The PDK used here is ASAP7 with modified .lib files: the timing, capacitance and power values were changed, while the .lef, .gds and wire RC files are unchanged. All results below are for the modified .lib, and differ from what the original PDK gives.

<file path="config.mk">
export PLATFORM = asap7
export DESIGN_NAME = bounds_fifo_sched
export DESIGN_NICKNAME = d
export VERILOG_FILES = /design/src/rtl/bounds_fifo_sched.sv
export SDC_FILE = /design/constraint.sdc
export NUM_CORES = 1
export LEC_CHECK = 0
export BUFFER_PORTS_ARGS = -buffer_cell BUFx2_ASAP7_75t_R
export CAP_MARGIN = 20
export CORE_MARGIN = 1
export CORE_UTILIZATION = 39
export CORNER = WC
export DETAILED_ROUTE_END_ITERATION = 7
export GPL_TIMING_DRIVEN = 0
export HOLD_SLACK_MARGIN = 2.0
export PLACE_DENSITY_LB_ADDON = 0.15
export SYNTH_ARGS = -nofsm -noshare
export SYNTH_HDL_FRONTEND = slang
export SYNTH_SLANG_ARGS = --single-unit
export WC_NLDM_LIB_FILES = /design/modified/asap7sc7p5t_AO_RVT_SS_nldm_211120.lib /design/modified/asap7sc7p5t_INVBUF_RVT_SS_nldm_220122.lib /design/modified/asap7sc7p5t_OA_RVT_SS_nldm_211120.lib /design/modified/asap7sc7p5t_SIMPLE_RVT_SS_nldm_211120.lib /design/modified/asap7sc7p5t_SEQ_RVT_SS_nldm_220123.lib
</file>
<file path="constraint.sdc">
# times in ps, capacitances in fF
create_clock -name clk -period 2600 [get_ports clk]
set_clock_uncertainty 15 [all_clocks]
set_input_delay 520 -clock clk [delete_from_list [all_inputs] [get_ports clk]]
set_output_delay 520 -clock clk [all_outputs]
set_load 0.5 [all_outputs]
</file>
<file path="src/rtl/bounds_fifo_sched.sv">
// Bounds FIFO scheduler: occupancy tracking, gated writes, credit-based reads into a
// 2-entry skid buffer, and end-of-block flush sequencing. Define BOUNDS_CHECK_EN to add err_bounds.
module bounds_fifo_sched #(
  parameter int DEPTH = 512,
  parameter int CW    = $clog2(DEPTH + 1)
) (
  input  logic          clk,
  input  logic          rst,
  input  logic [15:0]   up_upper_bound,
  input  logic [15:0]   up_lower_bound,
  input  logic          up_valid,
  output logic          up_ready,
  output logic [31:0]   fifo_din,
  output logic          fifo_wr_en,
  output logic          fifo_rd_en,
  input  logic [31:0]   fifo_dout,
  input  logic          fifo_valid,
  output logic [15:0]   dn_upper_bound,
  output logic [15:0]   dn_lower_bound,
  output logic          dn_valid,
  input  logic          dn_ready,
  input  logic          flush_req,
  output logic          flush_done,
  output logic [CW-1:0] occupancy
`ifdef BOUNDS_CHECK_EN
  ,
  output logic          err_bounds
`endif
);

  typedef enum logic [1:0] {
    RUN   = 2'd0,
    DRAIN = 2'd1,
    DONE  = 2'd2
  } state_t;

  state_t      state, state_next;
  logic        inflight;
  logic [1:0]  skid_count;
  logic [31:0] skid_head, skid_tail;
  logic [1:0]  credit_used;
  logic        push, pop, drained;

  assign up_ready   = !rst && (state == RUN) && (occupancy < CW'(DEPTH));
  assign fifo_wr_en = up_valid && up_ready;
  assign fifo_din   = {up_upper_bound, up_lower_bound};

  assign push        = fifo_valid;
  assign dn_valid    = (skid_count != 2'd0);
  assign pop         = dn_valid && dn_ready;
  assign credit_used = skid_count + {1'b0, inflight};

  // A pop in the same cycle frees one credit, which sustains one read per cycle.
  assign fifo_rd_en = (occupancy != '0) && ((credit_used < 2'd2) || pop);

  assign dn_upper_bound = skid_head[31:16];
  assign dn_lower_bound = skid_head[15:0];
  assign flush_done     = (state == DONE);

  always_ff @(posedge clk or posedge rst) begin
    if (rst) begin
      occupancy <= '0;
    end else if (fifo_wr_en && !fifo_rd_en) begin
      occupancy <= occupancy + CW'(1);
    end else if (!fifo_wr_en && fifo_rd_en) begin
      occupancy <= occupancy - CW'(1);
    end
  end

  always_ff @(posedge clk or posedge rst) begin
    if (rst) begin
      inflight <= 1'b0;
    end else if (fifo_rd_en) begin
      inflight <= 1'b1;
    end else if (fifo_valid) begin
      inflight <= 1'b0;
    end
  end

  always_ff @(posedge clk or posedge rst) begin
    if (rst) begin
      skid_count <= '0;
      skid_head  <= '0;
      skid_tail  <= '0;
    end else begin
      unique case ({push, pop})
        2'b10: begin
          if (skid_count == 2'd0) skid_head <= fifo_dout;
          else                    skid_tail <= fifo_dout;
          skid_count <= skid_count + 2'd1;
        end
        2'b01: begin
          skid_head  <= skid_tail;
          skid_count <= skid_count - 2'd1;
        end
        2'b11: begin
          if (skid_count == 2'd1) begin
            skid_head <= fifo_dout;
          end else begin
            skid_head <= skid_tail;
            skid_tail <= fifo_dout;
          end
        end
        default: ;
      endcase
    end
  end

  // Drain completes on the cycle of the final pop so flush_done follows it directly.
  assign drained = (occupancy == '0) && !inflight &&
                   ((skid_count == 2'd0) || ((skid_count == 2'd1) && pop));

  always_ff @(posedge clk or posedge rst) begin
    if (rst) state <= RUN;
    else     state <= state_next;
  end

  always_comb begin
    state_next = state;
    unique case (state)
      RUN:     if (flush_req) state_next = DRAIN;
      DRAIN:   if (drained)   state_next = DONE;
      DONE:    state_next = RUN;
      default: state_next = RUN;
    endcase
  end

`ifdef BOUNDS_CHECK_EN
  always_ff @(posedge clk or posedge rst) begin
    if (rst) begin
      err_bounds <= 1'b0;
    end else if (fifo_wr_en && (up_upper_bound <= up_lower_bound)) begin
      err_bounds <= 1'b1;
    end
  end
`endif

endmodule
</file>
<file path="asap7_excerpts/config.mk">
# From asap7/config.mk (excerpt)
# A value set with ?= is a default, which the design's own settings replace.
export DONT_USE_CELLS          = *x1p*_ASAP7* *xp*_ASAP7*
export DONT_USE_CELLS          += SDF* ICG*
export MIN_ROUTING_LAYER       ?= M2
export MIN_CLK_ROUTING_LAYER   ?= M4
export MAX_ROUTING_LAYER       ?= M7
</file>
<file path="asap7_excerpts/tech.lef">
# From asap7/lef/asap7_tech_1x_201209.lef (excerpt)
LAYER M1
  TYPE ROUTING ;
  DIRECTION VERTICAL ;
  PITCH 0.036 ;
  WIDTH 0.018 ;
END M1
LAYER M2
  TYPE ROUTING ;
  DIRECTION HORIZONTAL ;
  WIDTH 0.018 ;
  PITCH 0.045 0.036 ;
END M2
LAYER M3
  TYPE ROUTING ;
  DIRECTION VERTICAL ;
  PITCH 0.036 ;
  WIDTH 0.018 ;
END M3
LAYER M4
  TYPE ROUTING ;
  DIRECTION HORIZONTAL ;
  PITCH 0.048 ;
  WIDTH 0.024 ;
END M4
LAYER M5
  TYPE ROUTING ;
  DIRECTION VERTICAL ;
  PITCH 0.048 ;
  WIDTH 0.024 ;
END M5
LAYER M6
  TYPE ROUTING ;
  DIRECTION HORIZONTAL ;
  PITCH 0.064 ;
  WIDTH 0.032 ;
END M6
LAYER M7
  TYPE ROUTING ;
  DIRECTION VERTICAL ;
  PITCH 0.064 ;
  WIDTH 0.032 ;
  TYPE ROUTING ;
  DIRECTION VERTICAL ;
END M7
# From asap7/lef/asap7sc7p5t_28_R_1x_220121a.lef (excerpt)
SITE asap7sc7p5t
  CLASS CORE ;
  SIZE 0.054 BY 0.270 ;
END asap7sc7p5t
</file>
<file path="asap7_excerpts/setRC.tcl">
# From asap7/setRC.tcl (excerpt)
# kohm/um and fF/um, for estimates until the routed wires are extracted.
set_layer_rc -layer M2 -resistance 4.62311E-02 -capacitance 1.84542E-01
set_layer_rc -layer M3 -resistance 3.63251E-02 -capacitance 1.53955E-01
set_layer_rc -layer M4 -resistance 2.03083E-02 -capacitance 1.89434E-01
set_layer_rc -layer M5 -resistance 1.93005E-02 -capacitance 1.71593E-01
set_layer_rc -layer M6 -resistance 1.18619E-02 -capacitance 1.76146E-01
set_layer_rc -layer M7 -resistance 1.25311E-02 -capacitance 1.47030E-01
set_wire_rc -signal -resistance 3.23151E-02 -capacitance 1.73323E-01
set_wire_rc -clock -resistance 5.13971E-02 -capacitance 1.44549E-01
</file>
<file path="asap7_excerpts/modified/cells.lib">
/* modified .lib (not the original values) */
/* An excerpt, not the whole library; the values are the modified ones that the flow read. Cells:
   for some kinds of gate, the type with the most total area after synthesis of the first run. Some
   cells of the worst setup path after layout of the first run are included. Delay tables are given
   for some arcs of that path, cut to the rows and columns near its slews and loads. The other
   tables are samples, cut to their first index points. Units and nominal conditions, the same in
   each file, are given once. Everything else is left out. */
/* /design/modified/asap7sc7p5t_AO_RVT_SS_nldm_211120.lib (modified) */
library (asap7sc7p5t_AO_RVT_SS_nldm_211120) {
  delay_model : table_lookup;
  capacitive_load_unit (1,ff);
  leakage_power_unit : "1pW";
  time_unit : "1ps";
  voltage_unit : "1V";
  input_threshold_pct_fall : 50;
  input_threshold_pct_rise : 50;
  nom_voltage : 0.63;
  output_threshold_pct_fall : 50;
  output_threshold_pct_rise : 50;
  slew_lower_threshold_pct_fall : 10;
  slew_lower_threshold_pct_rise : 10;
  slew_upper_threshold_pct_fall : 90;
  slew_upper_threshold_pct_rise : 90;
  lu_table_template (delay_template_7x7_x1) {
    variable_1 : input_net_transition;
    variable_2 : total_output_net_capacitance;
  }
  cell (AO21x1_ASAP7_75t_R) {
    area : 0.08748;
    leakage_power () {
      value : 3749.59;
    }
    pin (Y) {
      direction : output;
      function : "(A1 * A2) + (B)";
      timing () {
        related_pin : "A1";
        timing_sense : positive_unate;
        timing_type : combinational;
        cell_rise (delay_template_7x7_x1) {
          index_1 ("5, 10");
          index_2 ("0.72, 1.44, 2.88");
          values ( \
            "28.21, 34.2128, 45.2725", \
            "29.6536, 35.66, 46.7181" \
          );
        }
      }
    }
    pin (A1) {
      direction : input;
      capacitance : 0.601972;
    }
    pin (A2) {
      direction : input;
      capacitance : 0.618055;
    }
    pin (B) {
      direction : input;
      capacitance : 0.619095;
    }
  }
}
/* /design/modified/asap7sc7p5t_INVBUF_RVT_SS_nldm_220122.lib (modified) */
library (asap7sc7p5t_INVBUF_RVT_SS_nldm_211120) {
  lu_table_template (delay_template_7x7_x1) {
    variable_1 : input_net_transition;
    variable_2 : total_output_net_capacitance;
  }
  cell (BUFx2_ASAP7_75t_R) {
    area : 0.0729;
    leakage_power () {
      value : 2112.21;
    }
    pin (Y) {
      direction : output;
      function : "A";
      timing () {
        related_pin : "A";
        timing_sense : positive_unate;
        timing_type : combinational;
        cell_fall (delay_template_7x7_x1) {
          index_1 ("5, 10, 20, 40");
          index_2 ("1.44, 2.88, 5.76");
          values ( \
            "32.9513, 38.4814, 47.8819", \
            "34.9172, 40.4295, 49.8434", \
            "39.2205, 44.7523, 54.1536", \
            "47.5871, 53.1281, 62.492" \
          );
        }
      }
    }
    pin (A) {
      direction : input;
      capacitance : 0.663515;
    }
  }
  cell (INVx1_ASAP7_75t_R) {
    area : 0.04374;
    leakage_power () {
      value : 841.518;
    }
    pin (Y) {
      direction : output;
      function : "!A";
      timing () {
        related_pin : "A";
        timing_sense : negative_unate;
        timing_type : combinational;
        cell_fall (delay_template_7x7_x1) {
          index_1 ("20, 40, 80");
          index_2 ("0.72, 1.44, 2.88");
          values ( \
            "15.4527, 20.0253, 28.1401", \
            "20.837, 27.2989, 37.0321", \
            "28.1005, 37.4157, 51.0722" \
          );
        }
      }
    }
    pin (A) {
      direction : input;
      capacitance : 0.682944;
    }
  }
}
/* /design/modified/asap7sc7p5t_OA_RVT_SS_nldm_211120.lib (modified) */
library (asap7sc7p5t_OA_RVT_SS_nldm_211120) {
  lu_table_template (delay_template_7x7_x1) {
    variable_1 : input_net_transition;
    variable_2 : total_output_net_capacitance;
  }
  power_lut_template (power_template_7x7_x1) {
    variable_1 : input_transition_time;
    variable_2 : total_output_net_capacitance;
  }
  cell (OA21x2_ASAP7_75t_R) {
    area : 0.10206;
    leakage_power () {
      value : 2894.99;
    }
    pin (Y) {
      direction : output;
      function : "(A1 * B) + (A2 * B)";
      timing () {
        related_pin : "A1";
        timing_sense : positive_unate;
        timing_type : combinational;
        cell_rise (delay_template_7x7_x1) {
          index_1 ("5, 10");
          index_2 ("1.44, 2.88, 5.76");
          values ( \
            "28.6874, 34.1995, 43.8203", \
            "30.142, 35.6617, 45.2855" \
          );
        }
      }
      internal_power () {
        related_pin : "B";
        when : "(!A1 * A2)";
        rise_power (power_template_7x7_x1) {
          index_1 ("5, 10, 20");
          index_2 ("1.44, 2.88, 5.76");
          values ( \
            "0.0963578, 0.100591, 0.104534", \
            "0.0950096, 0.0990934, 0.103105", \
            "0.0927325, 0.0964306, 0.100437" \
          );
        }
      }
    }
    pin (A1) {
      direction : input;
      capacitance : 0.579696;
    }
    pin (A2) {
      direction : input;
      capacitance : 0.613504;
    }
    pin (B) {
      direction : input;
      capacitance : 0.600717;
    }
  }
}
/* /design/modified/asap7sc7p5t_SIMPLE_RVT_SS_nldm_211120.lib (modified) */
library (asap7sc7p5t_SIMPLE_RVT_SS_nldm_211120) {
  lu_table_template (delay_template_7x7_x1) {
    variable_1 : input_net_transition;
    variable_2 : total_output_net_capacitance;
  }
  power_lut_template (power_template_7x7_x1) {
    variable_1 : input_transition_time;
    variable_2 : total_output_net_capacitance;
  }
  cell (AND3x1_ASAP7_75t_R) {
    area : 0.08748;
    leakage_power () {
      value : 2246.62;
    }
    pin (Y) {
      direction : output;
      function : "(A * B * C)";
    }
    pin (A) {
      direction : input;
      capacitance : 0.499288;
    }
    pin (B) {
      direction : input;
      capacitance : 0.465131;
    }
    pin (C) {
      direction : input;
      capacitance : 0.464412;
    }
  }
  cell (AND3x2_ASAP7_75t_R) {
    area : 0.10206;
    pin (Y) {
      direction : output;
      function : "(A * B * C)";
      timing () {
        related_pin : "A";
        timing_sense : positive_unate;
        timing_type : combinational;
        cell_rise (delay_template_7x7_x1) {
          index_1 ("40, 80, 160");
          index_2 ("1.44, 2.88");
          values ( \
            "48.1944, 54.6037", \
            "58.7412, 65.2891", \
            "73.9624, 80.6677" \
          );
        }
      }
    }
    pin (A) {
      direction : input;
      capacitance : 0.498742;
    }
    pin (B) {
      direction : input;
      capacitance : 0.463629;
    }
    pin (C) {
      direction : input;
      capacitance : 0.493422;
    }
  }
  cell (FAx1_ASAP7_75t_R) {
    area : 0.20412;
    leakage_power () {
      value : 3966.22;
    }
    pin (CON) {
      direction : output;
      function : "(!A * !B) + (!A * !CI) + (!B * !CI)";
      timing () {
        related_pin : "A";
        timing_sense : negative_unate;
        timing_type : combinational;
        cell_rise (delay_template_7x7_x1) {
          index_1 ("5, 10, 20");
          index_2 ("0.72, 1.44, 2.88");
          values ( \
            "33.3777, 44.0556, 65.2319", \
            "35.3274, 46.0379, 67.265", \
            "38.7713, 49.5199, 70.7271" \
          );
        }
      }
    }
    pin (SN) {
      direction : output;
      function : "(A * B * !CI) + (A * !B * CI) + (!A * B * CI) + (!A * !B * !CI)";
    }
    pin (A) {
      direction : input;
      capacitance : 2.28673;
    }
    pin (B) {
      direction : input;
      capacitance : 2.50209;
    }
    pin (CI) {
      direction : input;
      capacitance : 1.8987;
    }
  }
  cell (NAND2x1_ASAP7_75t_R) {
    area : 0.08748;
    leakage_power () {
      value : 1407.46;
    }
    pin (Y) {
      direction : output;
      function : "(!A) + (!B)";
      timing () {
        related_pin : "A";
        timing_sense : negative_unate;
        timing_type : combinational;
        cell_rise (delay_template_7x7_x1) {
          index_1 ("5, 10");
          index_2 ("0.72, 1.44");
          values ( \
            "26.1164, 34.3976", \
            "28.9851, 37.3374" \
          );
        }
      }
      internal_power () {
        related_pin : "B";
        rise_power (power_template_7x7_x1) {
          index_1 ("5, 10");
          index_2 ("0.72, 1.44");
          values ( \
            "0.100642, 0.10379", \
            "0.0965088, 0.10045" \
          );
        }
      }
    }
    pin (A) {
      direction : input;
      capacitance : 0.906401;
    }
    pin (B) {
      direction : input;
      capacitance : 0.905955;
    }
  }
  cell (NOR2x1_ASAP7_75t_R) {
    area : 0.08748;
    leakage_power () {
      value : 2718.59;
    }
    pin (Y) {
      direction : output;
      function : "(!A * !B)";
      timing () {
        related_pin : "A";
        timing_sense : negative_unate;
        timing_type : combinational;
        cell_rise (delay_template_7x7_x1) {
          index_1 ("5, 10");
          index_2 ("0.72, 1.44");
          values ( \
            "17.152, 22.8716", \
            "19.1595, 24.9215" \
          );
        }
      }
    }
    pin (A) {
      direction : input;
      capacitance : 0.977813;
    }
    pin (B) {
      direction : input;
      capacitance : 0.99388;
    }
  }
  cell (OR2x2_ASAP7_75t_R) {
    area : 0.08748;
    pin (Y) {
      direction : output;
      function : "(A) + (B)";
      timing () {
        related_pin : "B";
        timing_sense : positive_unate;
        timing_type : combinational;
        cell_rise (delay_template_7x7_x1) {
          index_1 ("10, 20, 40");
          index_2 ("1.44, 2.88, 5.76, 11.52");
          values ( \
            "33.0416, 39.4479, 51.2969, 73.9279", \
            "37.3821, 43.8418, 55.6129, 78.2518", \
            "45.7858, 52.2217, 63.9577, 86.5391" \
          );
        }
      }
    }
    pin (A) {
      direction : input;
      capacitance : 0.567641;
    }
    pin (B) {
      direction : input;
      capacitance : 0.584185;
    }
  }
  cell (OR3x1_ASAP7_75t_R) {
    area : 0.08748;
    leakage_power () {
      value : 2727.95;
    }
    pin (Y) {
      direction : output;
      function : "(A) + (B) + (C)";
    }
    pin (A) {
      direction : input;
      capacitance : 0.659015;
    }
    pin (B) {
      direction : input;
      capacitance : 0.613084;
    }
    pin (C) {
      direction : input;
      capacitance : 0.613709;
    }
  }
  cell (TIEHIx1_ASAP7_75t_R) {
    area : 0.04374;
    leakage_power () {
      value : 1.8282;
    }
    pin (H) {
      direction : output;
      function : "1";
    }
  }
  cell (XNOR2x2_ASAP7_75t_R) {
    area : 0.16038;
    leakage_power () {
      value : 5510.33;
    }
    pin (Y) {
      direction : output;
      function : "(A * B) + (!A * !B)";
      timing () {
        related_pin : "A";
        timing_sense : positive_unate;
        timing_type : combinational;
        when : "B";
        cell_rise (delay_template_7x7_x1) {
          index_1 ("5, 10, 20");
          index_2 ("1.44, 2.88, 5.76");
          values ( \
            "40.2824, 47.7165, 60.5614", \
            "41.9541, 49.3909, 62.237", \
            "45.249, 52.6721, 65.5222" \
          );
        }
      }
    }
    pin (A) {
      direction : input;
      capacitance : 0.893169;
    }
    pin (B) {
      direction : input;
      capacitance : 0.850203;
    }
  }
}
/* /design/modified/asap7sc7p5t_SEQ_RVT_SS_nldm_220123.lib (modified) */
library (asap7sc7p5t_SEQ_RVT_SS_nldm_220123) {
  lu_table_template (delay_template_7x7) {
    variable_1 : input_net_transition;
    variable_2 : total_output_net_capacitance;
  }
  power_lut_template (passive_power_template_7x1) {
    variable_1 : input_transition_time;
  }
  cell (DFFASRHQNx1_ASAP7_75t_R) {
    area : 0.37908;
    leakage_power () {
      value : 6447.07;
    }
    pin (QN) {
      direction : output;
      function : "IQN";
      timing () {
        related_pin : "CLK";
        timing_sense : non_unate;
        timing_type : rising_edge;
        cell_rise (delay_template_7x7) {
          index_1 ("5, 10, 20");
          index_2 ("0.72, 1.44");
          values ( \
            "128.199, 142.021", \
            "131.33, 145.178", \
            "137.651, 151.512" \
          );
        }
      }
    }
    pin (CLK) {
      direction : input;
      capacitance : 0.451341;
      internal_power () {
        when : "(!D * !RESETN * !SETN * !QN)";
        rise_power (passive_power_template_7x1) {
          index_1 ("5, 10, 20");
          values ( \
            "0.157078, 0.155915, 0.154072" \
          );
        }
      }
    }
    pin (D) {
      direction : input;
      capacitance : 0.548923;
    }
    pin (RESETN) {
      direction : input;
      capacitance : 0.732186;
    }
    pin (SETN) {
      direction : input;
      capacitance : 1.06747;
    }
    ff (IQN,IQNN) {
      clear : "!SETN";
      clocked_on : "CLK";
      next_state : "!D";
      preset : "!RESETN";
    }
  }
}
</file>
(results with the modified .lib)
Yosys cells after proc, flatten, opt, wreduce, memory -nomap -nowiden
Cells that the tools add are included.
- flip-flop bits (word level): 79
- input port bits: 70
- output and inout port bits: 79
- $add $sub $neg: 5
- magnitude comparators: 2
- equal/unequal tests: 11
- mux-type cells: 14
- reductions and logical operators: 29
- operators with widths (kind ; number):
    $mux 32 ; 4
    $pmux 32 s3 ; 1
    $pmux 32 s2 ; 1
    $mux 10 ; 2
    $add 10x1->10 const B ; 1
    $logic_and 1x1->1 ; 10
    $logic_not 10->1 ; 1
    $lt 10x10->1 const B ; 1
    $ne 2x2->1 const B ; 5
    $reduce_bool 10->1 ; 1
    $reduce_bool 2->1 ; 5
    $sub 10x1->10 const B ; 1
    $pmux 2 s2 ; 2
    $eq 2x1->1 const B ; 3
    $eq 2x2->1 const B ; 3
    $logic_not 1->1 ; 4
    $logic_not 2->1 ; 2
    $mux 2 ; 2
    $reduce_and 2->1 ; 2
    $reduce_and 3->1 ; 1
    $reduce_bool 3->1 ; 1
    $add 2x1->2 ; 1
    $add 2x1->2 const B ; 1
    $logic_or 1x1->1 ; 2
    3 further kinds ; 4

Depth between registers and ports, before layout
Gate-level depths: netlist of the first run.
- depth in word-level cells: 8
- depth in mapped cells: 11
- depth with buffers taken out: 9

Worst setup path after synthesis of the first run
No wires, ideal clock.
- path kind: in2out
- start point: in rst
- end point: out fifo_wr_en
- arrival time: 771.2 ps
- required time: 2065.0 ps
- setup slack: 1293.8 ps
- stages on the path: 2
- path buffers: 0
- path through: INVx3 > AND5x2
- word-level cells in the longest chain between the ends: 4
- ends and longest elaborated chain (element ; RTL line ; source):
    start: declaration ; 8 ; input logic rst,
    $logic_not 1->1 (no line) ; -- ;
    $logic_and 1x1->1 (2 in a row) ; 44 ; assign up_ready = !rst && (state == RUN) && (occupancy < CW'(DEPTH));
    $logic_and 1x1->1 ; 45 ; assign fifo_wr_en = up_valid && up_ready;
    end: declaration ; 14 ; output logic fifo_wr_en,
Every way passes these cells.

Final worst setup path of the first run
- start point: in dn_ready
- end point: out fifo_rd_en
- word-level cells in the longest chain between the ends: 3
- ends and longest elaborated chain (element ; RTL line ; source):
    start: declaration ; 21 ; input logic dn_ready,
    $logic_and 1x1->1 ; 50 ; assign pop = dn_valid && dn_ready;
    $logic_or 1x1->1 ; 54 ; assign fifo_rd_en = (occupancy != '0) && ((credit_used < 2'd2) || pop);
    $logic_and 1x1->1 ; 54 ;
    end: declaration ; 15 ; output logic fifo_rd_en,
Every way passes these cells.

The excerpt's cells in the synthesized netlist of the first run
- instances and area (cell ; number ; total area (sq um)):
    DFFASRHQNx1 ; 79 ; 29.947
    NAND2x1 ; 72 ; 6.299
    OA21x2 ; 43 ; 4.389
    BUFx2 ; 51 ; 3.718
    AO21x1 ; 37 ; 3.237
    INVx1 ; 49 ; 2.143
    XNOR2x2 ; 8 ; 1.283
    OR3x1 ; 8 ; 0.700
    NOR2x1 ; 6 ; 0.525
    AND3x1 ; 5 ; 0.437
    FAx1 ; 1 ; 0.204
    OR2x2 ; 2 ; 0.175
    AND3x2 ; 1 ; 0.102
    TIEHIx1 ; 1 ; 0.044
    other types (19) ; 67 ; 8.354
    total ; 430 ; 61.557

Cell delays on the worst setup path of the routed design of the first run
Loads are pin plus wire capacitance. Wire resistance can move a delay away from a plain table lookup.
- path kind: in2out
- input arrival: 520.0 ps
- arcs (cell ; pins ; transitions ; wire delay to the input (ps) ; input slew (ps) ; fanout ; load capacitance (fF) ; cell delay (ps) ; arrival at the output (ps)):
    BUFx2 ; A -> Y ; fall -> fall ; 0.1 ; 0.3 ; 6 ; 4.90 ; 43.0 ; 563.1
    INVx1 ; A -> Y ; fall -> rise ; 0.3 ; 39.2 ; 5 ; 3.72 ; 48.6 ; 612.0
    AND3x2 ; A -> Y ; rise -> rise ; 0.2 ; 71.4 ; 4 ; 2.86 ; 62.8 ; 675.0
    OR2x2 ; B -> Y ; rise -> rise ; 0.2 ; 32.8 ; 3 ; 3.12 ; 50.1 ; 725.3
    INVx1 ; A -> Y ; rise -> fall ; 0.1 ; 35.2 ; 1 ; 0.82 ; 20.3 ; 745.8
    BUFx2 ; A -> Y ; fall -> fall ; 0.1 ; 20.2 ; 1 ; 0.76 ; 36.7 ; 782.5
- arrival time: 782.6 ps
- required time: 2065.0 ps
- setup slack: 1282.4 ps

(results with the modified .lib)
==> reports/metrics.yaml, run 1 <==
run_status:
  status: "complete, no violations"
clock_tree:
  cts_buffers: 9
  htreeDepth: 3
  cts_setup_buffers: 0
  clk_pin_slew_ps: 46
  cts_root_buffer: "BUFx4"
  insertion_delay_ps: 121
  cts_buffer_depth: 2
  holdBufCountCts: 0
  post_cts_resize_count: 0
  clock_sinks: 79
  cts_tree: "done"
die:
  row_count: 46
  design.die.area_um2: 212
  pin_count: 149
  die-width_um: 14.6
  coreArea_um2: 156
  floorplan.initialDensity: 0.396
  die_h_um: 14.6
cells_and_area:
  area_growth_pct: 27.5
  fillerInstances: 870
  drive_above_1_share: 0.445
  nNetsFinal: 708
  layoutNonFillerInstCount: 734
  n_antenna_cell: 0
power:
  peakVddDrop_uv: 353
  p_leak_nw: 1020
  p_per_area_nw_per_um2: 1640
grt:
  grt_max_degree: 34
  grt.busiest_layer: "M2"
  grt_pass1_vias: 4422
  use_m2: 0.169
  grt_util_m4: 0.0361
  grt_use_total: 0.0791
  grt_pass1_wl_mm: 2.13
  grt_overflow: 0
  m3_usage: 0.143
placement:
  numPortBuffers: 116
  placed_cells: 718
  dp_hpwl_um: 992
  gp_congestion: 0.537
  pre_cts_ws_ps: 1284
timing:
  slew_headroom: 0.228
  fin_crit_ps: 1318
  setup_ws_ps: 1282
  setup_total_negative_slack_ps: 0
  worstMarginPinSlew_ps: 247
  drv_slew: 0
  max_freq_mhz: 759
  period_share: 0.507
  rsz0062_at_grt: "false"
  finalHoldViolations: 0
  finalSetupViolCount: 0
yosys:
  postSynthCellCount: 430
  ys.warnings.count: 1
  synth_area_per_cell_um2: 0.143
  synth.distinct_cells: 33
  netlist_area_um2: 61.6
  ys_ff_latch: 79
  synth_ff_type: "DFFASRHQNx1"
  yosysSeqAreaShare: 0.486
  async_reset_ff_frac: 1.00
setup_path:
  required_ps: 2065
  cp.arrival_ps: 783
  path_buf_inv: 4
  cp_top_family: "buffers and inverters"
  critical_path_class: "input port to primary output"
  crit_slowest_cell: "AND3x2"
  slowest_delay_ps: 63
  setup.worst_path.start_class: "input port"
  crit_path_end_kind: "primary output"
  crit_chain: "BUFx2 > INVx1 > AND3x2 > OR2x2 > INVx1 > BUFx2"
  critPathMaxFanout: 6
routing:
  wl_per_cell_um: 1.82
  vias: 4596
  firstDrtPassIters: 3
  antenna_left: 0
  drc: 0
  avgViaCountPerCell: 6.26
  drt_wl_total_mm: 1.34
  dr.first_iter.drc_count: 102
flow_run:
  maxCapViolCount: 0
worst_hold_path:
  hp-class: "flip-flop to flip-flop"
## sequential cells by signal, indices dropped and copies added, names as in the netlist
register,flops
inflight,1
occupancy,10
skid_head,32
state,2
skid_count,2
skid_tail,32
## Yosys cell counts (2+ instances only)
master / instances / area [µm²]
DFFASRHQNx1: 79 / 29.9
NAND2x1: 72 / 6.30
BUFx2: 51 / 3.72
INVx1: 49 / 2.14
OA21x2: 43 / 4.39
AO21x1: 37 / 3.24
OA211x2: 35 / 4.08
OR3x1: 8 / 0.700
XNOR2x2: 8 / 1.28
NOR2x1: 6 / 0.525
AND3x1: 5 / 0.437
OAI21x1: 4 / 0.467
OR4x1: 4 / 0.408
AND4x1: 3 / 0.306
AOI21x1: 3 / 0.350
BUFx6f: 3 / 0.437
OR5x1: 3 / 0.350
OR2x2: 2 / 0.175
## layout make-up
cell class | count | area, µm² | area share
inverters | 51 | 2.42 | 0.0308
flip-flops and latches | 79 | 29.9 | 0.381
plain buffers | 55 | 4.42 | 0.0563
clock buffers | 14 | 1.69 | 0.0215
well taps | 92 | 2.68 | 0.0342
tie cells | 79 | 3.46 | 0.0440
clock inverters | 2 | 0.146 | 0.00186
repair buffers | 118 | 9.01 | 0.115
multi-input cells | 244 | 24.7 | 0.315
## metrics by stage
step,instance area (µm²),hold slack [ps],utilization,power (mW)
finish,78.5,141,0.505,0.129
global route,78.5,147,0.505,0.135
CTS,78.5,141,0.505,0.130
detailed placement,76.7,142,0.493,0.110
global placement,76.1,141,0.489,0.109
floorplan,65.0,136,-,0.0917
## cell families after synthesis
family / Yosys count / share of synthesized area
xor+xnor: 9 / 0.0237
compound gates: 125 / 0.210
flops: 79 / 0.486
fa+ha+maj: 1 / 0.00332
buf+inv: 106 / 0.111
other cells: 1 / 0.000711
simple gates: 109 / 0.165
## cell usage in the layout (no fill, tap or decap), types with 9 or more instances in the layout
cell / n
TIEHIx1: 79
INVx1: 49
NAND2x1: 72
DFFASRHQNx1: 79
OA211x2: 35
BUFx2: 168
BUFx4: 9
OA21x2: 43
AO21x1: 37
## routing by layer
layer | wire (µm) | up-vias
M1 | - | 1725
M2 | 500 | 2486
M3 | 592 | 289
M4 | 140 | 96
M5 | 104 | 0
M6 | 0 | 0
M7 | 0 | -
## report_power, final
part	total (mW)	internal [mW]	switching (mW)
Combinational	0.0614	0.0302	0.0305
Clock	0.0201	0.00940	0.0106
Sequential	0.0470	0.0365	0.0102
Total	0.129	0.0762	0.0513
## final timing paths
kind,endpoint,start,slack (ps),depth (start not counted)
max in group asynchronous,skid_tail[14],rst,1977,4
min reg2reg,inflight,inflight,141,1
max,fifo_rd_en,dn_ready,1282,6
max reg2reg,occupancy[8],occupancy[5],1735,10
min in group asynchronous,skid_head[23],rst,373,2
min,inflight,inflight,141,1
(Power assumes the default switching activity.)
==> run 2, diff against run 1 <==
- ABC_AREA: default -> 1
- clock period: 2600 -> 1190 ps (I/O delays scaled with it)
(results with the modified .lib)
==> run 2 against run 1 <==
Cell count up 6.4%. Utilization down 0.32 points. Critical endpoint unchanged. Synthesized cell count up 11%. Global-route usage about the same. Highest routed layer unchanged. Die area up 4.9%. Setup slack worse by 1000 ps. Power rose to 2.6 times the previous value. Via count up 4.5%.
==> reports/metrics.yaml, run 2 <==
run_status:
  status: "complete, no violations"
die:
  design.die.area_um2: 222  # +4.9%
  die_h_um: 14.9  # +2.4%
  die-width_um: 14.9  # +2.4%
  coreArea_um2: 163  # +4.8%
  floorplan.initialDensity: 0.399  # +0.00337
  pin_count: 149  # unchanged
  row_count: 47  # +2.2%
cells_and_area:
  area_growth_pct: 25.7
  layout.cells.most_common: "BUFx2"
  drive_above_1_share: 0.431  # -0.0146
  mostFrequentLayoutCells: "168 x BUFx2, 79 x DFFASRHQNx1, 79 x TIEHIx1, 67 x INVx1, 54 x AO21x1"
  register_area_um2: 29.9  # unchanged
  fin_area_um2: 81.8  # +4.2%
  multi_input_area_um2: 27.6  # +12%
  final_util: 0.501  # -0.00316
  fillerInstances: 944  # +8.5%
  layoutNonFillerInstCount: 781  # +6.4%
  nNetsFinal: 755  # +6.6%
  n_antenna_cell: 0  # unchanged
  reg_top3: "skid_head (32), skid_tail (32), occupancy (10)"
setup_path:
  r2r_slack_ps: 375  # -1360 ps
  critPathMaxFanout: 10  # +4
  required_ps: 937  # -1128 ps
  slowest_delay_ps: 234  # +172 ps
  crit_chain: "INVx2 > OAI21x1 > OAI21x1 > OAI21x1 > BUFx6f > INVx1 > BUFx2"
  crit_top_cell: "OAI21x1"
  cp_top_family: "flip-flops"
  crit_slowest_cell: "DFFASRHQNx1"
  critical_path_class: "flip-flop to primary output"
  cp.arrival_ps: 653  # -129 ps
  path_buf_inv: 4  # unchanged
  crit_path_end_kind: "primary output"
  setup.worst_path.start_class: "flip-flop"
routing:
  wl_per_cell_um: 1.79  # -1.4%
  avgViaCountPerCell: 6.15  # -1.7%
  drt_wl_total_mm: 1.40  # +4.9%
  vias: 4805  # +4.5%
  drt-m2-wl_um: 550  # +10%
  firstDrtPassIters: 3  # unchanged
  m4_length_um: 126  # -10%
  dr.first_iter.drc_count: 81  # -21%
  wl_m3_um: 636  # +7.4%
  drc: 0  # unchanged
  antenna_left: 0  # unchanged
timing:
  rsz0062_at_grt: "false"
  fin_crit_ps: 906
  drv_slew: 0  # unchanged
  finalHoldViolations: 0  # unchanged
  worstMarginPinSlew_ps: 196  # -51.4 ps
  setup_total_negative_slack_ps: 0  # unchanged
  slew_headroom: 0.389  # +0.160
  period_share: 0.762
  max_freq_mhz: 1100
  finalSetupViolCount: 0  # unchanged
yosys:
  synth_top_area_cell: "DFFASRHQNx1"
  synthSimpleGateAreaFrac: 0.154  # -0.0109
  synth-compound-area-share: 0.244  # +0.0344
  netlist_area_um2: 65.1  # +5.7%
  synth_comb_area_leader: "compound AO/OA/AOI/OAI gates"
  synth-xor-area-share: 0.0229  # -0.000831
  yosysSeqAreaShare: 0.460  # -0.0263
  ys_ff_latch: 79  # unchanged
  synth_ff_type: "DFFASRHQNx1"
  synthAdderAreaFrac: 0.00314  # -0.000179
  synth.distinct_cells: 28  # -15%
  yosysMostFrequentCell: "DFFASRHQNx1"
  synth_common_cells: "79 x DFFASRHQNx1, 67 x INVx1, 54 x AO21x1"
  postSynthCellCount: 477  # +11%
  synth_top_area_frac: 0.460  # -0.0263
  ys.warnings.count: 1  # unchanged
  synth.area.top_cells: "DFFASRHQNx1 46%, OA21x2 7.4%, AO21x1 7.3%, BUFx2 5.7%, OA22x2 5.2%"
  async_reset_ff_frac: 1.00  # unchanged
  synth_area_per_cell_um2: 0.136  # -4.7%
grt:
  grt_use_total: 0.0791  # about the same
  grt_max_degree: 30  # -12%
  grt_pass1_vias: 4757  # +7.6%
  grt_pass1_wl_mm: 2.28  # +6.9%
  grt_overflow: 0  # unchanged
clock_tree:
  cts_tree: "done"
  insertion_delay_ps: 119  # -2 ps
  cts_setup_buffers: 0  # unchanged
  holdBufCountCts: 0  # unchanged
  htreeDepth: 3  # unchanged
  post_cts_resize_count: 0  # unchanged
  cts_root_buffer: "BUFx4"
  clk_pin_slew_ps: 43  # -2 ps
  clock_sinks: 79  # unchanged
  cts_buffer_depth: 2  # unchanged
  cts_buffers: 9  # unchanged
power:
  p_per_area_nw_per_um2: 4010  # +140%
  peakVddDrop_uv: 1180  # +230%
  p_leak_nw: 1100  # +7.8%
  power.total_uw: 328  # +160%
worst_hold_path:
  hp-class: "input port to async pin"
placement:
  numPortBuffers: 116  # unchanged
  placed_cells: 767  # +6.8%
  placed_area_um2: 80.3  # +4.7%
  dp_hpwl_mm: 1.07  # +8.2%
  gp_congestion: 0.546  # +1.8%
flow_run:
  maxCapViolCount: 0  # unchanged
## run 2: cell types whose count changed after synthesis, moves of 5 or more
cell,previous run,this run
NAND2x1,72,37
AND2x2,1,17
AO21x1,37,54
OA211x2,35,0
NOR2x1,6,30
OAI21x1,4,15
INVx1,49,67
OR3x1,8,1
XNOR2x2,8,1
XOR2x2,0,5
AND3x1,5,15
OA22x2,1,23
## run 2: cells by family (layout without fill, tap and decap cells)
| kind of cell | after synthesis | after routing |
|---|---|---|
| other cells | 1 | 79 |
| xor+xnor | 9 | 9 |
| simple gates | 111 | 111 |
| buf+inv | 127 | 259 |
| fa+ha+maj | 1 | 1 |
| compound gates | 149 | 149 |
| flops | 79 | 79 |
## run 2: per-layer routing
layer	global-route usage	vias up	share of wire
M6	0	0	0
M7	0	-	0
M5	0.0389	0	0.063
M1	-	1825	-
M2	0.175	2609	0.39
M3	0.149	279	0.45
M4	0.0269	92	0.090
## run 2: path summary, 6_finish.rpt
| check | start | endpoint | cells after the start |
|---|---|---|---|
| setup / recovery | skid_count[1] | fifo_rd_en | 7 |
| hold / removal | rst | skid_head[15] | 2 |
| setup reg to reg | skid_count[1] | occupancy[8] | 12 |
| hold reg to reg | occupancy[6] | occupancy[6] | 1 |
| max in group asynchronous | rst | skid_head[26] | 3 |
| min in group clk | fifo_dout[27] | skid_tail[27] | 2 |
## run 2: area by class of cell
type	instances	area share
multi-input cells	270	0.338
repair buffers	118	0.111
inverters	73	0.0412
well taps	94	0.0335
tie cells	79	0.0423
flip-flops and latches	79	0.366
clock inverters	2	0.00178
plain buffers	54	0.0505
clock buffers	12	0.0164
## run 2: stage by stage
| step | hold slack, ps | setup slack [ps] |
|---|---|---|
| 6_report | 98.4 | 284 |
| 5_1_grt | 91.4 | 248 |
| 4_1_cts | 95.2 | 278 |
| 3_5_place_dp | 130 | 224 |
| 3_3_place_gp | 131 | 31.5 |
| 2_1_floorplan | 121 | 181 |
## run 2: power breakdown
part | switching, mW | total [mW] | internal [mW]
sequential | 0.0199 | 0.102 | 0.0815
clock | 0.0219 | 0.0381 | 0.0162
combinational | 0.0996 | 0.188 | 0.0875
==> run 3, diff against run 2 <==
- clock period: 1190 -> 940 ps (I/O delays scaled with it)
(results with the modified .lib)
==> run 3 against run 2 <==
Sequential cell count stayed put. Wire length grew 3.4%. Critical path depth unchanged. Cell count did not move. Combinational power increased by 27%.
==> reports/metrics.yaml, run 3 (synthesis gave the netlist of run 2 again) <==
run_status:
  status: "complete, no violations"
cells_and_area:
  fillerInstances: 905  # -4.1%
  final_util: 0.501  # -0.000625
  nNetsFinal: 755  # unchanged
  register_area_um2: 29.9  # unchanged
  layout.cells.most_common: "BUFx2"
  multi_input_area_um2: 27.6  # unchanged
  reg_top3: "skid_head (32), skid_tail (32), occupancy (10)"
  mostFrequentLayoutCells: "168 x BUFx2, 79 x DFFASRHQNx1, 79 x TIEHIx1, 67 x INVx1, 54 x AO21x1"
  drive_above_1_share: 0.431  # unchanged
  fin_area_um2: 81.7  # -0.12%
  n_antenna_cell: 0  # unchanged
  area_growth_pct: 25.5
die:
  design.die.area_um2: 222  # unchanged
  pin_count: 149  # unchanged
  coreArea_um2: 163  # unchanged
  floorplan.initialDensity: 0.399  # unchanged
  die-width_um: 14.9  # unchanged
  die_h_um: 14.9  # unchanged
  row_count: 47  # unchanged
grt:
  grt_max_degree: 30  # unchanged
  grt_pass1_wl_mm: 2.30  # +0.79%
  grt_use_total: 0.0803  # +0.00124
  grt_overflow: 0  # unchanged
  grt_pass1_vias: 4587  # -3.6%
timing:
  fin_crit_ps: 859
  setup_total_negative_slack_ps: 0  # unchanged
  setup_ws_ps: 80.5  # -203 ps
  worstMarginPinSlew_ps: 197  # +1.85 ps
  slew_headroom: 0.383  # -0.00577
  finalHoldViolations: 0  # unchanged
  period_share: 0.914
  max_freq_mhz: 1160
  drv_slew: 0  # unchanged
  rsz0062_at_grt: "false"
  hold_ws_ps: 48.0  # -50.4 ps
  finalSetupViolCount: 0  # unchanged
worst_hold_path:
  hp-class: "input port to async pin"
clock_tree:
  insertion_delay_ps: 119  # about the same
  holdBufCountCts: 0  # unchanged
  clk_pin_slew_ps: 44  # about the same
  cts_buffer_depth: 2  # unchanged
  htreeDepth: 3  # unchanged
  cts_buffers: 9  # unchanged
  post_cts_resize_count: 0  # unchanged
  cts_root_buffer: "BUFx4"
  clock_sinks: 79  # unchanged
  cts_tree: "done"
  cts_setup_buffers: 0  # unchanged
setup_path:
  critical_path_class: "flip-flop to primary output"
  cp.arrival_ps: 656  # +3 ps
  crit_path_end_kind: "primary output"
  setup.worst_path.start_class: "flip-flop"
  critPathMaxFanout: 10  # unchanged
  required_ps: 737  # -200 ps
placement:
  placed_area_um2: 80.2  # about the same
  pre_cts_ws_ps: 37.7  # -186 ps
  gp_congestion: 0.534  # -2.3%
  numPortBuffers: 116  # unchanged
  dp_hpwl_mm: 1.09  # +1.9%
routing:
  drt_wl_total_mm: 1.45  # +3.4%
  dr.first_iter.drc_count: 82  # +1.2%
  avgViaCountPerCell: 6.16  # +0.15%
  drc: 0  # unchanged
  vias: 4812  # +0.15%
  firstDrtPassIters: 4  # +1
  antenna_left: 0  # unchanged
  wl_per_cell_um: 1.85  # +3.4%
power:
  peakVddDrop_uv: 1240  # +5.3%
  p_per_area_nw_per_um2: 5080  # +27%
  p_leak_nw: 1100  # -0.25%
flow_run:
  maxCapViolCount: 0  # unchanged
run 3: cell types whose count changed in the layout (fill, tap and decap cells not counted):
cell / delta
INVx3: -1
INVx2: +2
BUFx12f: +1
BUFx16f: -1
BUFx3: -1
run 3: per-layer routing:
layer	wire length [µm]	up-vias	share of wire	global-route usage
M7	0	-	0	0
M2	553	2604	0.38	0.176
M3	668	291	0.46	0.151
M4	133	91	0.092	0.0288
M5	92	0	0.064	0.0405
M1	-	1826	-	-
M6	0	0	0	0
run 3: final cells by class:
type,count,share of cell area
buffer,54,0.0505
clock buffer,11,0.0154
clock inverter,3,0.00232
inverter,73,0.0412
multi-input combinational,270,0.338
sequential,79,0.367
tap,94,0.0336
tie,79,0.0423
timing repair buffer,118,0.110
run 3: critical path: stages, from the launching register on:
cell         delay, ps
DFFASRHQNx1        236
INVx2               43
OAI21x1             46
OAI21x1             37
OAI21x1             39
BUFx6f              63
INVx1               28
BUFx2               41
run 3: final timing paths:
check / from / end / slack (ps) / cells after the start
min in group clk: fifo_dout[27] / skid_tail[27] / 63 / 2
max in group asynchronous: rst / skid_head[1] / 673 / 4
min: rst / skid_head[16] / 48 / 2
min reg2reg: occupancy[6] / occupancy[6] / 127 / 1
max: skid_count[1] / fifo_rd_en / 81 / 7
max reg2reg: skid_count[1] / occupancy[8] / 125 / 12
run 3: through the flow:
step	std cells	power, mW
floorplan	555	0.313
global placement	765	0.367
detailed placement	767	0.371
CTS	781	0.419
global route	781	0.437
finish	781	0.415
run 3: power breakdown:
part | internal, mW | switching, mW | total (mW)
combinational | 0.111 | 0.127 | 0.239
clock | 0.0194 | 0.0280 | 0.0475
sequential | 0.103 | 0.0252 | 0.129
total | 0.233 | 0.181 | 0.415
